`src/rtl/instr_sequencer.sv`:
```
// Instruction sequencer: presents a stored program on IR, one word every CPI cycles.
// Optional macro INSTR_SEQUENCER_LOOP_EN wraps the last entry back to address 0.
module instr_sequencer #(
  parameter int unsigned IR_W    = 32,
  parameter int unsigned DEPTH   = 16,
  parameter int unsigned CPI     = 5,
  parameter logic [3:0]  HALT_OP = 4'hF
) (
  input  logic                     CLK,
  input  logic                     RST_F,
  input  logic                     ld_en,
  input  logic [$clog2(DEPTH)-1:0] ld_addr,
  input  logic [IR_W-1:0]          ld_data,
  input  logic                     start,
  input  logic                     abort,
  output logic [IR_W-1:0]          IR,
  output logic                     ir_valid,
  output logic [$clog2(DEPTH)-1:0] pc,
  output logic                     busy,
  output logic                     done,
  output logic                     halted
);

  localparam int unsigned AW      = $clog2(DEPTH);
  localparam logic [7:0]  CntLoad = 8'(CPI - 1);
  localparam logic [AW-1:0] PcLast = AW'(DEPTH - 1);

  typedef enum logic [1:0] {StIdle, StRun, StDone} state_e;

  state_e          r_state;
  logic [IR_W-1:0] r_ir;
  logic [AW-1:0]   r_pc;
  logic [7:0]      r_cnt;
  logic            r_ir_valid;
  logic            r_halted;
  logic [IR_W-1:0] r_mem [DEPTH];

  logic            w_wr;
  logic [IR_W-1:0] w_mem0;
  logic [AW-1:0]   w_pc_nxt;
  logic            w_is_halt;

  assign w_wr      = ld_en && !abort && (r_state != StRun);
  // Same-cycle write to entry 0 must be what start issues.
  assign w_mem0    = (w_wr && (ld_addr == '0)) ? ld_data : r_mem[0];
  assign w_pc_nxt  = r_pc + AW'(1);
  assign w_is_halt = (r_ir[IR_W-1 -: 4] == HALT_OP);

  // Program store is deliberately outside the reset domain.
  always_ff @(posedge CLK) begin
    if (w_wr) begin
      r_mem[ld_addr] <= ld_data;
    end
  end

  always_ff @(posedge CLK or negedge RST_F) begin
    if (!RST_F) begin
      r_state    <= StIdle;
      r_ir       <= '0;
      r_pc       <= '0;
      r_cnt      <= '0;
      r_ir_valid <= 1'b0;
      r_halted   <= 1'b0;
    end else begin
      r_ir_valid <= 1'b0;
      if (abort) begin
        r_state  <= StIdle;
        r_ir     <= '0;
        r_pc     <= '0;
        r_cnt    <= '0;
        r_halted <= 1'b0;
      end else begin
        unique case (r_state)
          StIdle, StDone: begin
            if (start) begin
              r_state    <= StRun;
              r_ir       <= w_mem0;
              r_pc       <= '0;
              r_cnt      <= CntLoad;
              r_ir_valid <= 1'b1;
              r_halted   <= 1'b0;
            end
          end
          StRun: begin
            if (r_cnt != '0) begin
              r_cnt <= r_cnt - 8'd1;
            end else if (w_is_halt) begin
              r_state  <= StDone;
              r_halted <= 1'b1;
            end else if (r_pc != PcLast) begin
              r_pc       <= w_pc_nxt;
              r_ir       <= r_mem[w_pc_nxt];
              r_cnt      <= CntLoad;
              r_ir_valid <= 1'b1;
            end else begin
`ifdef INSTR_SEQUENCER_LOOP_EN
              r_pc       <= '0;
              r_ir       <= r_mem[0];
              r_cnt      <= CntLoad;
              r_ir_valid <= 1'b1;
`else
              r_state <= StDone;
`endif
            end
          end
          default: r_state <= StIdle;
        endcase
      end
    end
  end

  assign IR       = r_ir;
  assign pc       = r_pc;
  assign ir_valid = r_ir_valid;
  assign halted   = r_halted;
  assign busy     = (r_state == StRun);
  assign done     = (r_state == StDone);

endmodule

```
`config.mk`:
```
export PLATFORM = ihp-sg13g2
export DESIGN_NAME = instr_sequencer
export DESIGN_NICKNAME = d
export VERILOG_FILES = /design/src/rtl/instr_sequencer.sv
export SDC_FILE = /design/constraint.sdc
export NUM_CORES = 1
export LEC_CHECK = 0
export ABC_CLOCK_PERIOD_IN_PS = 1850
export BUFFER_PORTS_ARGS = -buffer_cell sg13g2_buf_2
export CORE_UTILIZATION = 30
export DETAILED_ROUTE_END_ITERATION = 7
export PLACE_DENSITY = 0.49
export SLEW_MARGIN = 20
export SYNTH_ARGS = -nofsm -noshare
export SYNTH_HDL_FRONTEND = slang
export SYNTH_SLANG_ARGS = --single-unit
```
`constraint.sdc`:
```
create_clock -name CLK -period 1.85 [get_ports CLK]
set_input_delay 0.37 -clock CLK [delete_from_list [all_inputs] [get_ports CLK]]
set_output_delay 0.37 -clock CLK [all_outputs]
set_load 0.01 [all_outputs]
```
==> results.md <==
* Mapped Cells at 1777
* Top-count cell post-synth: mux2_1
* Utilization after layout at 36.5%
* RR Startpoint: pc[1]
* Crit path max-delay family: buffers and inverters
* CP Data Arrival Time at 1930 ps
* Site row count at 104
* Clock Skews at 9.77 ps
* Routed WL per cell at 38.8 microns
* Crit-path cells: nand3_1 > xnor2_1 > and2_1 > buf_8 > buf_1 > a22oi_1 > a22oi_1
* Routed Antenna Nets at 0
* Initial antenna violation count at 0
* Clock buffer depth at 3
* Highest Clock Rate at 0.580 GHz
* Port bufs at 80
* Crit. End Element: flop
* Net Sw Frac at 16.7%
* Initial Util at 30.3%
* Share of cells above drive strength 1 at 12.3%
* CP Launch Type: flop
* Worst skew pair latency at 350 ps
* Final setup viols at 0
* Post-synth top cells: mux2_1, dfrbpq_1, mux4_1
* CTS root buffer: buf_16
* Core area at 156000 sq um
* HPWL Detailed at 73700 microns
* Mapped Avg Cell Area at 26.6 sq um
* Max-fanout violation count at 1
* Cell variety after synth at 33
* End of the worst register-to-register path: IR[25]
* Die Height at 432 microns
* Area leader, netlist: dfrbpq_1
* Initial DRT Pass Iterations at 4
* Net Sw Power at 5.73 mW
* Worst ir drop on vdd at 15.1 mV
* Clock share of power at 33.2%
* Final Cycle Share at 93.3%
* Hold Crit Class: input pin to flop
* Run status: complete, but fails checks
* Register area at 27400 sq um
* First-pass GRT wire length at 143000 microns
* #FFs+latches synth at 560
* Sequential share of the synthesized area at 58.0%
* CTS tree: done
* Power density over the cells at 605 nW/um^2
* Setup CP Type: flop to flop
* Sequential share of power at 57.9%
* Die area at 187000 sq um
* Slew Viols, Final at 0
* Tot GR Track Use at 6.91%
* Routed WL at 98700 microns
* Req. time, crit path at 2050 ps
* DRT Metal2 WL at 48800 microns
* Via/cell ratio at 6.00
* Setup Fix Bufs, Post-CTS at 0
* Yosys warns at 1
* Post-CTS Resized at 1
* Setup TNS at 0 ps
* CP bufs+invs at 2
* RSZ-0062 raised after global routing: no
* Hold Crit Endpoint: r_mem[3][2]
* Max-cap violations at 0
* Synth area leaders: dfrbpq_1, mux2_1, mux4_1
* Crit path max-delay cell type: dfrbpq_1
* Leakage power at 6590 nW
* Post-synth top flop: dfrbpq_1
* Share of Yosys cell area claimed by the top area cell type at 58.0%
* Well-tap cell count at 0
* Worst hold stages at 2
* Nets@finish at 2579
* Failing checks: fanout limit
* Relative max-transition margin at 82.4%
* Internal Power at 28.7 mW
* DR WL Metal4 at 1130 microns
* Antenna Cells at 0
* Final Hold Fails at 0
* Metal3 WL at 48700 microns
* Vias in the first global route at 17200
* Syn-to-layout area delta at 20.3%
* CTS Buf Count at 87
* H-tree depth at 4
* Width of the die at 432 microns
* Worst-path clk slew at 30 ps
* Pin slew with the least headroom to its limit at 442 ps
* Logic pwr share at 8.8%
* CTS Sinks at 560
* Fillers at 9413
* Crit path largest cell delay at 290 ps
* Multi-input gate area at 17400 sq um
* Synth Cell Area at 47300 sq um
* Minimum clock period at 1730 ps
* Largest net degree at the start of global routing at 17
* # IOs at 81
* Most frequent CP cell: a22oi_1
* DRC at 0
* R2R depth at 7
* Drt first-iter violations at 539
* Reg2reg setup slack at 120 ps
* Grt total ovfl at 0
* HP Start: ld_data[2]
* Gpl congestion at 0.472
* Worst-path fanout max at 7
* CTS Hold Bufs at 0
* Via count at 15300
## registers in the layout, summed over array words and instances (netlist names)
name,cells
pc,4
r_mem,512
ir_valid,1
IR,32
r_state,2
halted,1
r_cnt,8
## per-layer routing
layer | track usage, % | vias up | share of wire (%)
Metal1 | - | 8029 | -
Metal2 | 15.3 | 7148 | 49
Metal3 | 12.5 | 93 | 49
Metal4 | 0.0648 | 2 | 1.1
Metal5 | 0.00550 | - | 0.020
## layout make-up
cell class | count | share of cell area, %
repair buffers | 369 | 6.46
multi-input cells | 965 | 30.6
inverters | 43 | 0.425
clock buffers | 97 | 7.74
flip-flops and latches | 560 | 48.3
tie cells | 512 | 6.54
## logic make-up after synthesis
family,count (synthesis),share of synthesized area (%)
muxes,692,31.2
DFF,560,58.0
buffers and inverters,251,5.17
AOI/OAI and AO/OA,168,3.54
and+or+nand+nor,103,1.95
xor gates and xnor gates,2,0.0614
other,1,0.0154
## worst max-delay path by stage
| stage | startpoint | end | slack [ps] | depth (start not counted) |
|---|---|---|---|---|
| CTS | pc[1] | pc[1] | 110 | 3 |
| global placement | abort | r_mem[12][0] | 40 | 8 |
| global route | pc[1] | IR[4] | 8 | 8 |
| finish | pc[1] | IR[25] | 120 | 7 |
| floorplan | ld_addr[2] | IR[27] | 460 | 8 |
| detailed placement | abort | r_mem[9][30] | 4 | 7 |
## placed cells by master (no fill, tap or decap), drive strengths merged
master  Yosys  layout
nand2b     12      12
nor3        9       9
nand3       8       8
xnor2       2       2
nand4       1       1
nor4        4       4
and3        1       1
nand2      22      22
tiehi       1     512
mux2      582     582
a21o        4       4
o21ai      36      36
buf       208     466
a22oi      76      76
dfrbpq    560     560
and2        3       3
or2         3       3
nor2b      20      20
nor2       18      18
nand3b      2       2
mux4      110     110
inv        43      43
a21oi      52      52
## power by group through the flow
stage / clock, mW / sequential [mW] / combinational [mW]
4_1_cts: 11.6 / 20.0 / 3.06
6_report: 11.4 / 19.9 / 3.04
3_5_place_dp: 0 / 20.1 / 3.03
2_1_floorplan: 0 / 19.8 / 2.42
5_1_grt: 12.0 / 20.1 / 3.33
3_3_place_gp: 0 / 20.0 / 3.01
## metrics by stage
stage,instance area [sq um],setup slack [ps],power [mW],hold slack [ps],cells
after global placement,52400,43.7,23.0,286,2449
after CTS,56800,110,34.6,154,2546
after floorplan,51000,457,22.2,275,2288
after global routing,56800,7.63,35.5,146,2546
final,56800,125,34.4,230,2546
after detailed placement,52400,4.29,23.1,292,2449
Power figures use the tool's default switching activity.
